## src/rtl/layer_sequencer.sv

```systemverilog
// Runs the layer engines one after another on the shared datapath bus.
// For each layer it pulses a local reset, enables the layer, waits for its done flag, and watches for a timeout.
module layer_sequencer #(
  parameter int N_LAYERS   = 3,
  parameter int SEL_W      = 2,
  parameter int RST_CYCLES = 2,
  parameter int TIMEOUT    = 4096,
  parameter int TO_W       = 13
) (
  input  logic                clk,
  input  logic                iRst_n,
  input  logic                iStart,
  input  logic                iAbort,
  input  logic [N_LAYERS-1:0] iLayerDone,
  input  logic [N_LAYERS-1:0] iLayerOvf,
  output logic [N_LAYERS-1:0] oLayerEna,
  output logic [N_LAYERS-1:0] oLayerRst_n,
  output logic [SEL_W-1:0]    oSel,
  output logic                oBusy,
  output logic                oDone,
  output logic                oOverflow,
  output logic                oTimeout,
  output logic [SEL_W-1:0]    oErrLayer
);

  localparam int RC_W = (RST_CYCLES > 1) ? $clog2(RST_CYCLES) : 1;
  localparam logic [N_LAYERS-1:0] ONE = N_LAYERS'(1);

  typedef enum logic [2:0] {
    ST_IDLE,
    ST_RESET,
    ST_RUN,
    ST_NEXT,
    ST_DONE,
    ST_ERROR
  } state_t;

  state_t              state, state_nxt;
  logic [SEL_W-1:0]    idx, idx_nxt;
  logic [RC_W-1:0]     rcnt, rcnt_nxt;
  logic [TO_W-1:0]     wdog, wdog_nxt;
  logic                ovf, ovf_nxt;
  logic [SEL_W-1:0]    errl, errl_nxt;
  logic [SEL_W-1:0]    sel, sel_nxt;
  logic [N_LAYERS-1:0] ena_nxt, rstn_nxt;
  logic                busy_nxt, done_nxt, to_nxt;
  logic                busy_now;

  always_ff @(posedge clk) begin
    if (!iRst_n) begin
      state       <= ST_IDLE;
      idx         <= '0;
      rcnt        <= '0;
      wdog        <= '0;
      ovf         <= 1'b0;
      errl        <= '0;
      sel         <= '0;
      oLayerEna   <= '0;
      oLayerRst_n <= '1;
      oBusy       <= 1'b0;
      oDone       <= 1'b0;
      oTimeout    <= 1'b0;
    end else begin
      state       <= state_nxt;
      idx         <= idx_nxt;
      rcnt        <= rcnt_nxt;
      wdog        <= wdog_nxt;
      ovf         <= ovf_nxt;
      errl        <= errl_nxt;
      sel         <= sel_nxt;
      oLayerEna   <= ena_nxt;
      oLayerRst_n <= rstn_nxt;
      oBusy       <= busy_nxt;
      oDone       <= done_nxt;
      oTimeout    <= to_nxt;
    end
  end

  assign busy_now = (state == ST_RESET) || (state == ST_RUN) || (state == ST_NEXT);

  always_comb begin
    state_nxt = state;
    idx_nxt   = idx;
    rcnt_nxt  = rcnt;
    wdog_nxt  = wdog;
    ovf_nxt   = ovf;
    errl_nxt  = errl;
    sel_nxt   = sel;
    if (iAbort && busy_now) begin
      state_nxt = ST_IDLE;
    end else begin
      case (state)
        ST_IDLE, ST_DONE, ST_ERROR: begin
          if (iStart && iAbort) begin
            state_nxt = ST_IDLE;
          end else if (iStart) begin
            state_nxt = ST_RESET;
            idx_nxt   = '0;
            rcnt_nxt  = '0;
            ovf_nxt   = 1'b0;
            errl_nxt  = '0;
            sel_nxt   = '0;
          end
        end
        ST_RESET: begin
          if (rcnt == RC_W'(RST_CYCLES - 1)) begin
            state_nxt = ST_RUN;
            wdog_nxt  = '0;
          end else begin
            rcnt_nxt = rcnt + RC_W'(1);
          end
        end
        ST_RUN: begin
          wdog_nxt = wdog + TO_W'(1);
          // Done takes precedence over a watchdog expiry on the same edge.
          if (iLayerDone[idx]) begin
            state_nxt = ST_NEXT;
            ovf_nxt   = ovf | iLayerOvf[idx];
          end else if (wdog == TO_W'(TIMEOUT - 1)) begin
            state_nxt = ST_ERROR;
            errl_nxt  = idx;
          end
        end
        ST_NEXT: begin
          if (idx == SEL_W'(N_LAYERS - 1)) begin
            state_nxt = ST_DONE;
          end else begin
            state_nxt = ST_RESET;
            idx_nxt   = idx + SEL_W'(1);
            sel_nxt   = idx + SEL_W'(1);
            rcnt_nxt  = '0;
          end
        end
        default: state_nxt = ST_IDLE;
      endcase
    end
  end

  // Outputs are decoded from the next state so they register alongside it.
  always_comb begin
    ena_nxt  = '0;
    rstn_nxt = '1;
    busy_nxt = 1'b0;
    done_nxt = 1'b0;
    to_nxt   = 1'b0;
    case (state_nxt)
      ST_RESET: begin
        ena_nxt  = ONE << idx_nxt;
        rstn_nxt = ~(ONE << idx_nxt);
        busy_nxt = 1'b1;
      end
      ST_RUN: begin
        ena_nxt  = ONE << idx_nxt;
        busy_nxt = 1'b1;
      end
      ST_NEXT:  busy_nxt = 1'b1;
      ST_DONE:  done_nxt = 1'b1;
      ST_ERROR: to_nxt   = 1'b1;
      default:  ;
    endcase
  end

  assign oSel      = sel;
  assign oOverflow = ovf;
  assign oErrLayer = errl;

endmodule

```

## config.mk

```make
export PLATFORM = ihp-sg13g2
export DESIGN_NAME = layer_sequencer
export DESIGN_NICKNAME = d
export VERILOG_FILES = /design/src/rtl/layer_sequencer.sv
export SDC_FILE = /design/constraint.sdc
export NUM_CORES = 1
export LEC_CHECK = 0
export BUFFER_PORTS_ARGS = -buffer_cell sg13g2_buf_2
export CAP_MARGIN = 20
export CORE_MARGIN = 25
export CORE_UTILIZATION = 45
export CTS_CLUSTER_SIZE = 5
export DETAILED_ROUTE_END_ITERATION = 7
export PLACE_DENSITY = 0.77
export SYNTH_ARGS = -nofsm -noshare
export SYNTH_HDL_FRONTEND = slang
export SYNTH_SLANG_ARGS = --single-unit
```

## constraint.sdc

```tcl
create_clock -name clk -period 2.2 [get_ports clk]
set_clock_uncertainty 0.05 [all_clocks]
set_input_delay 0.22 -clock clk [delete_from_list [all_inputs] [get_ports clk]]
set_output_delay 0.22 -clock clk [all_outputs]
set_load 0.005 [all_outputs]
```

==> impl_metrics.tcl, run 1 <==
set metrics [dict create \
    status "complete, no violations" \
    crit_family "simple AND/OR/NAND/NOR gates" \
    drive_above_1_share_pct 12.1 \
    setup_viol 0 \
    clkPwrFrac_pct 25.6 \
    grt_pass1_wl_um 9440 \
    swShare_pct 16.3 \
    rsz0062_at_grt "false" \
    row_count 22 \
    finalMaxSlewViolations 0 \
    pwr_density_cell_nw_per_um2 309 \
    tns_ns 0 \
    n_antenna_cell 0 \
    ios 24 \
    power_switching_uw 196 \
    core_area_um2 7150 \
    ys_seq_elements 33 \
    post-dp-hpwl_um 4600 \
    port_buffers 23 \
    antenna_found_initial 0 \
    cts_hold_buffers 0 \
    fin_nets 287 \
    synth_seq_area_share_pct 48.1 \
    cts_sinks 33 \
    max-clock-path-buffers 2 \
    required_ns 2.26 \
    synth_area_um2 3360 \
    vias 1618 \
    min_path_type "in -> reg" \
    clkLatencyLatePin_ns 0.22 \
    criticalPathCategory "reg -> reg" \
    die_area_um2 18600 \
    syn_area_per_cell_um2 15.8 \
    die_h_um 136 \
    crit_buf_inv 2 \
    multi_input_area_um2 1540 \
    worstPathCellList "nand2b_1, or2_1, buf_1, nor2_1, buf_1, and3_1, a22oi_1, nor2_1" \
    regArea_um2 1620 \
    post_cts_resized 0 \
    grt_max_degree 9 \
    clockRootBuffer "buf_4" \
    postLayoutCoreUtil_pct 54.5 \
    slew_headroom_pct 82.9 \
    vias_per_cell 5.74 \
    drtAntennaViolNets 0 \
    final_cell_mix "dfrbpq_1 (33), tiehi (33), nor2_1 (25), buf_2 (23), a21oi_1 (22)" \
    critPathMaxFanout 8 \
    nWellTaps 0 \
    wl_per_cell_um 21.1 \
    power_frac_comb_pct 5.8 \
    drc 0 \
    gr-total-overflow 0 \
    syn_to_final_growth_pct 15.7 \
    wl_um 5940 \
    chipWidth_um 136 \
    dr.pass1.iters 4 \
    track_usage_pct 4.67 \
    post_dp_cell_area_um2 3720 \
    cts_setup_buffers 0 \
    ys_types 31 \
    pwr-share-seq_pct 68.6 \
    syn_inst 213 \
    yosys_warnings 1 \
    fillers 412 \
    finalHoldViolCount 0 \
    ys_dominant_reg_cell "dfrbpq_1" \
    gp_congestion 0.499 \
    drv_fanout 0 \
    end_kind "flip-flop" \
    p_total_mw 1.20 \
    clk_pin_slew_ns 0.04 \
    cap_violations 0 \
    numCtsBuffers 9 \
    drt_iter0_drc 151 \
    cts_tree "done" \
    power_leakage_nw 217 \
    fmax_mhz 593 \
    grt_pass1_vias 1616 \
    start_util_pct 47.1 \
    crit_path_top_delay_cell "nor2_1" \
    period_needed_ns 1.69 \
    critPathMaxStageDelay_ns 0.27 \
    ir_worst_vdd_mv 3.83 \
    htreeDepth 3 \
    arrival_ns 1.74 \
    worst_slew_pin_slew_ns 0.428 \
    fin_crit_sh_pct 76.6 \
    p_int_mw 1.01 \
    critPathLaunchType "flip-flop" \
    final_area_um2 3890 \
]
-- final timing paths --
kind / from / endpoint / slack (ns) / cells past startpoint
max: state[0] / wdog[10] / 0.51 / 8
min: iRst_n / wdog[0] / 0.13 / 2
max reg2reg: state[0] / wdog[10] / 0.51 / 8
min reg2reg: oOverflow / oOverflow / 0.25 / 2
-- metal layers --
metal   wire [um]  share of wire, %  vias to the layer above  global-route usage (%)
Metal1          -                 -                      873                       -
Metal2       2960                50                      721                    10.7
Metal3       2840                48                       24                    8.13
Metal4        141               2.4                        0                   0.151
Metal5          0                 0                        -                       0
-- cells in the mapped netlist (6+ instances only) --
cell type  count  area (um2)
a21oi_1       22         200
o21ai_1       19         172
nor2_1        25         181
nor3_1         7        63.5
inv_1          9        49.0
nand4_1        7        76.2
a22oi_1       10         108
and2_1        10        90.7
dfrbpq_1      33        1620
nand2b_1       6        54.4
nand2_1       11        79.8
-- cell type report --
class / count / share of cell area, %
Timing Repair Buffer: 32 / 7.04
Tie cell: 33 / 6.15
Multi-Input combinational cell: 159 / 39.7
Clock inverter: 7 / 0.979
Sequential cell: 33 / 41.5
Inverter: 9 / 1.26
Clock buffer: 9 / 3.36
-- per-stage QoR --
stage	cells	worst slack, ns	hold WS [ns]
global placement	266	0.631	0.241
CTS	282	0.569	0.129
floorplan	245	0.893	0.228
detailed placement	266	0.585	0.246
finish	282	0.514	0.131
global route	282	0.390	0.125
-- registers in the layout (all words and copies together) (netlist names) --
signal,count
wdog,13
oLayerEna,3
oLayerRst_n,3
state,3
idx,2
oErrLayer,2
oSel,2
oBusy,1
oDone,1
oOverflow,1
oTimeout,1
rcnt,1
-- power groups by stage --
stage | logic [mW] | clock network (mW) | registers [mW]
2_1_floorplan | 0.0448 | 0 | 0.833
3_3_place_gp | 0.0693 | 0 | 0.834
3_5_place_dp | 0.0701 | 0 | 0.834
4_1_cts | 0.0707 | 0.316 | 0.825
5_1_grt | 0.0805 | 0.345 | 0.825
6_report | 0.0703 | 0.307 | 0.825
-- logic make-up after synthesis --
family                    Yosys count  share of synthesized area (%)
DFF                                33                           48.1
other                               1                          0.216
xor gates and xnor gates            1                          0.432
muxes                               5                           2.70
buffers and inverters              20                           5.83
and+or+nand+nor                    97                           26.5
AOI/OAI and AO/OA                  56                           16.3
-- worst register-to-register path: cells and delay by family, from the launching register on --
| kind | cells | stage delay [ns] |
|---|---|---|
| compound gates | 1 | 0.07 |
| buf+inv | 2 | 0.38 |
| flops | 1 | 0.23 |
| simple gates | 5 | 0.84 |
Power figures use the tool's default switching activity.
==> run 2, diff against run 1 <==
--- a/config.mk
+++ b/config.mk
@@ -11,7 +11,7 @@
 export CORE_UTILIZATION = 45
 export CTS_CLUSTER_SIZE = 5
 export DETAILED_ROUTE_END_ITERATION = 7
-export PLACE_DENSITY = 0.77
+export PLACE_DENSITY = 0.8
 export SYNTH_ARGS = -nofsm -noshare
 export SYNTH_HDL_FRONTEND = slang
 export SYNTH_SLANG_ARGS = --single-unit
==> constraint.sdc (replaced) <==
create_clock -name clk -period 1.4 [get_ports clk]
set_clock_uncertainty 0.05 [all_clocks]
set_input_delay 0.14 -clock clk [delete_from_list [all_inputs] [get_ports clk]]
set_output_delay 0.14 -clock clk [all_outputs]
set_load 0.005 [all_outputs]
==> run 2 against run 1 <==
Hold slack got worse by 0.080 ns. Sequential cell count unchanged. First-iteration DRC count increased by 5.3%. Worst setup slack lost 0.51 ns. Sequential power rose by 58%. Routed wire length rose by 10%. Register-to-register slack got worse by 0.51 ns. Combinational power grew 75%. Critical path type unchanged. Largest cell class unchanged. Largest power group unchanged. Highest routed layer is now Metal5.
==> impl_metrics.tcl, run 2 (synthesized netlist as in run 1, its figures left out) <==
set metrics [dict create \
    status "complete, no violations" \
    tns_ns 0 \
    required_ns 1.46 \
    criticalPathCategory "reg -> reg" \
    cts_tree "done" \
    antenna_found_initial 0 \
    chipWidth_um 136 \
    cap_violations 0 \
    gp_congestion 0.488 \
    slew_headroom_pct 89.9 \
    fillers 408 \
    wl_um 6550 \
    die_h_um 136 \
    start_util_pct 47.1 \
    wl_per_cell_um 21.4 \
    end_kind "flip-flop" \
    worst_slew_pin_slew_ns 0.254 \
    nWellTaps 0 \
    gr-total-overflow 0 \
    clk_pin_slew_ns 0.04 \
    ir_worst_vdd_mv 3.32 \
    vias_per_cell 5.81 \
    drt_iter0_drc 159 \
    period_needed_ns 1.39 \
    ios 24 \
    regMostFlops "wdog" \
    final_cell_mix "tiehi (33), dfrbpq_1 (28), buf_1 (28), buf_2 (27), nor2_1 (25)" \
    port_buffers 23 \
    post-dp-hpwl_um 4900 \
    dr.pass1.iters 4 \
    htreeDepth 3 \
    setup_viol 0 \
    drive_above_1_share_pct 15.7 \
    clockRootBuffer "buf_4" \
    finalHoldViolCount 0 \
    grt_pass1_vias 1694 \
    drv_fanout 0 \
    arrival_ns 1.45 \
    fin_nets 311 \
    final_common_cell "tiehi" \
    vias 1778 \
    min_path_type "in -> reg" \
    reg2reg_depth 6 \
    fin_crit_sh_pct 99.4 \
    crit_start "wdog[4]" \
    grt_pass1_wl_um 9960 \
    pwr_density_cell_nw_per_um2 463 \
    timing.hold.ws_ns 0.0508 \
    holdPathStages 2 \
    crit_end "oLayerEna[1]" \
    grt_max_degree 9 \
    power_leakage_nw 205 \
    max-clock-path-buffers 2 \
    core_area_um2 7150 \
    critPathLaunchType "flip-flop" \
    critPathMaxFanout 6 \
    drc 0 \
    die_area_um2 18600 \
    drtAntennaViolNets 0 \
    cts_sinks 33 \
    r2r_slack_ns 0.009 \
    fmax_mhz 719 \
    n_antenna_cell 0 \
    numCtsBuffers 9 \
    track_usage_pct 4.88 \
    row_count 22 \
    largest_reg_flops 13 \
    finalMaxSlewViolations 0 \
    clkLatencyLatePin_ns 0.23 \
    r2r_start "wdog[4]" \
    syn_to_final_growth_pct 22.2 \
    r2r_end "oLayerEna[1]" \
]
run 2: cell types whose count changed in the layout (fill, tap and decap cells not counted):
cell / previous run / this run
nor2b_2: 1 / 2
buf_4: 9 / 10
a21oi_1: 22 / 20
dfrbpq_2: 0 / 5
dfrbpq_1: 33 / 28
nor3_1: 7 / 6
nor2b_1: 5 / 4
buf_1: 9 / 28
buf_2: 23 / 27
a21oi_2: 0 / 2
nor3_2: 1 / 2
run 2: how the worst min path moves through the flow:
stage | startpoint | end | slack, ns
6_report | iRst_n | wdog[0] | 0.05
5_1_grt | iRst_n | rcnt | 0.04
4_1_cts | iRst_n | wdog[0] | 0.05
3_5_place_dp | oOverflow | oOverflow | 0.26
3_3_place_gp | oOverflow | oOverflow | 0.23
2_1_floorplan | iRst_n | wdog[0] | 0.18
run 2: worst max-delay path: stages (launching register included):
cell	delay [ns]
dfrbpq_2	0.22
and4_1	0.17
and3_1	0.16
nand4_1	0.17
a221oi_1	0.23
mux2_1	0.17
and2_1	0.09
run 2: power breakdown:
group          switching, mW  internal [mW]
sequential           0.00739           1.29
clock                  0.236          0.250
combinational         0.0717         0.0514
run 2: area by class of cell:
class / instances / area, um2 / area share (%)
Sequential cell: 33 / 1630 / 39.5
Multi-Input combinational cell: 159 / 1570 / 38.1
Timing Repair Buffer: 56 / 463 / 11.3
Tie cell: 33 / 240 / 5.83
Clock buffer: 9 / 131 / 3.18
Inverter: 9 / 49.0 / 1.19
Clock inverter: 7 / 38.1 / 0.927
run 2: repair_timing:
item	CTS	global route
cloned	0	0
endpoints found under the setup margin	4	19
hold buffers	0	0
pin swaps	1	6
setup buffers	1	10
resized for setup	0	11
run 2: stage by stage:
| stage | cells | power, mW | cell area [um2] | util [%] | setup slack [ns] |
|---|---|---|---|---|---|
| after floorplan | 245 | 1.38 | 3600 | - | 0.0930 |
| final | 306 | 1.91 | 4110 | 57.5 | 0.00886 |
| after detailed placement | 279 | 1.42 | 3820 | 53.5 | -0.00107 |
| after global placement | 279 | 1.42 | 3820 | 53.5 | 0.0837 |
| after CTS | 296 | 1.91 | 4000 | 55.9 | 0.0310 |
| after global routing | 306 | 1.98 | 4110 | 57.5 | -0.0221 |
run 2: layer usage:
metal	vias up	global-route usage (%)	wire length [um]
Metal5	-	0	38
Metal3	66	7.78	2830
Metal2	776	12.2	3340
Metal4	9	0.0757	337
Metal1	927	-	-
==> run 3, diff against run 2 <==
--- a/config.mk
+++ b/config.mk
@@ -8,10 +8,11 @@
 export BUFFER_PORTS_ARGS = -buffer_cell sg13g2_buf_2
 export CAP_MARGIN = 20
 export CORE_MARGIN = 25
-export CORE_UTILIZATION = 45
+export CORE_UTILIZATION = 40
 export CTS_CLUSTER_SIZE = 5
 export DETAILED_ROUTE_END_ITERATION = 7
-export PLACE_DENSITY = 0.8
+export PLACE_DENSITY = 0.74
+export REMOVE_ABC_BUFFERS = 1
 export SYNTH_ARGS = -nofsm -noshare
 export SYNTH_HDL_FRONTEND = slang
 export SYNTH_SLANG_ARGS = --single-unit
==> run 3 against run 2 <==
Non-clock buffer count rose by 3. Worst setup slack gained 0.036 ns. First-iteration DRC count rose by 9.4%. Final area rose by 0.26%. Final cell count increased by 0.98%. Sequential share of layout area hardly changed. Combinational power rose by 3%. Via count shrank 3.3%. Power shrank 0.44%. Register-to-register slack better by 0.04 ns. Highest routed layer is now Metal4.
==> impl_metrics.tcl, run 3 (synthesized netlist as in run 1, its figures left out) <==
set metrics [dict create \
    clockRootBuffer "buf_4" \
    grt_pass1_vias 1664 \
    power_leakage_nw 250 \
    gp_congestion 0.472 \
    vias 1719 \
    finalHoldViolCount 0 \
    track_usage_pct 4.36 \
    holdPathStages 2 \
    cts_sinks 33 \
    worst_slew_pin_slew_ns 0.352 \
    drtAntennaViolNets 0 \
    pwr-share-seq_pct 68.3 \
    required_ns 1.46 \
    slew_headroom_pct 85.9 \
    critPathMaxFanout 5 \
    htreeDepth 3 \
    period_needed_ns 1.36 \
    drc 0 \
    clkLatencyLatePin_ns 0.22 \
    drt-metal2-wl_um 3410 \
    power_frac_comb_pct 6.7 \
    final_cell_mix "buf_1 (34), tiehi (33), dfrbpq_1 (26), nor2_1 (25), buf_2 (25)" \
    chipWidth_um 142 \
    n_antenna_cell 0 \
    ios 24 \
    fin_nets 314 \
    die_area_um2 20100 \
    post_dp_cell_area_um2 3840 \
    antenna_found_initial 0 \
    fin_cells 309 \
    pwr_density_cell_nw_per_um2 460 \
    regMostFlops "wdog" \
    fillers 473 \
    hp-start "iRst_n" \
    wl_metal3_um 2580 \
    fmax_mhz 738 \
    rsz0062_at_grt "true" \
    swShare_pct 16.0 \
    dr_wl_metal4_um 131 \
    drt_iter0_drc 174 \
    cts_hold_buffers 0 \
    core_area_um2 7930 \
    r2r_slack_ns 0.04 \
    end_kind "flip-flop" \
    reg2reg_depth 6 \
    dp.cells 282 \
    dr.pass1.iters 4 \
    clk_pin_slew_ns 0.04 \
    r2r_start "wdog[3]" \
    finalMaxSlewViolations 0 \
    min_path_type "in -> reg" \
    grt_pass1_wl_um 9780 \
    wl_per_cell_um 19.8 \
    numCtsBuffers 9 \
    final_area_um2 4120 \
    ir_worst_vdd_mv 4.56 \
    power_switching_uw 304 \
    criticalPathCategory "reg -> reg" \
    largest_reg_flops 13 \
    drv_fanout 0 \
    wl_um 6130 \
    row_count 23 \
    multi_input_area_um2 1560 \
    start_util_pct 42.4 \
    port_buffers 23 \
    fin_crit_sh_pct 96.8 \
    drive_above_1_share_pct 15.2 \
    grt_max_degree 9 \
    final_common_cell "buf_1" \
    critPathLaunchType "flip-flop" \
    setup_viol 0 \
    post-dp-hpwl_um 4740 \
    p_int_mw 1.59 \
    max-clock-path-buffers 2 \
    cts_tree "done" \
    min_to "wdog[0]" \
    gr-total-overflow 0 \
    clkPwrFrac_pct 25.0 \
    vias_per_cell 5.56 \
    status "complete, no violations" \
    cap_violations 0 \
    nWellTaps 0 \
    die_h_um 142 \
    regArea_um2 1630 \
    arrival_ns 1.41 \
    syn_to_final_growth_pct 22.5 \
    p_total_mw 1.90 \
    r2r_end "oLayerEna[0]" \
]
run 3: layer usage:
metal   share of wire, %  GRT usage [%]  vias up
Metal1                 -              -      932
Metal2                56           11.6      751
Metal3                42           6.44       36
Metal4               2.1              0        0
Metal5                 0              0        -
run 3: how the worst max path moves through the flow:
stage	from	end	slack (ns)	depth (start not counted)
6_report	wdog[3]	oLayerEna[0]	0.04	6
5_1_grt	idx[1]	oLayerEna[0]	-0.03	7
4_1_cts	wdog[8]	oLayerEna[0]	0.01	6
3_5_place_dp	wdog[8]	oLayerEna[2]	0.03	6
3_3_place_gp	wdog[8]	oLayerEna[0]	0.08	6
2_1_floorplan	state[1]	wdog[10]	-0.02	6
run 3: worst max-delay path: stages (launching register included):
cell and delay, ns:
dfrbpq_2 0.21, and4_1 0.17, and3_2 0.17, nand4_1 0.15
a221oi_1 0.22, mux2_1 0.17, and2_1 0.09
run 3: timing repair:
item                                    4_1_cts  5_1_grt
resized for setup                             0       12
setup buffers                                 0       11
endpoints found under the setup margin        0        8
run 3: power by group through the flow:
stage	Sequential, mW	Combinational, mW	Clock, mW
2_1_floorplan	1.31	0.0681	0
3_3_place_gp	1.31	0.114	0
3_5_place_dp	1.31	0.115	0
4_1_cts	1.29	0.115	0.492
5_1_grt	1.29	0.144	0.537
6_report	1.30	0.127	0.475
run 3: cell type report:
cell class                      instances  share of cell area [%]
Sequential cell                        33                    39.5
Clock buffer                            9                    3.17
Clock inverter                          7                   0.924
Timing Repair Buffer                   59                    11.5
Tie cell                               33                    5.81
Inverter                                9                    1.19
Multi-Input combinational cell        159                    37.9
run 3: per-stage QoR:
stage / TNS [ns] / hold WS, ns / utilization, % / setup slack, ns
detailed placement: 0 / 0.236 / 48.4 / 0.0250
finish: 0 / 0.0466 / 52.0 / 0.0449
global placement: 0 / 0.238 / 48.4 / 0.0766
CTS: 0 / 0.0376 / 50.5 / 0.0125
global route: -0.114 / 0.0384 / 52.0 / -0.0307
floorplan: -0.0287 / 0.177 / - / -0.0160
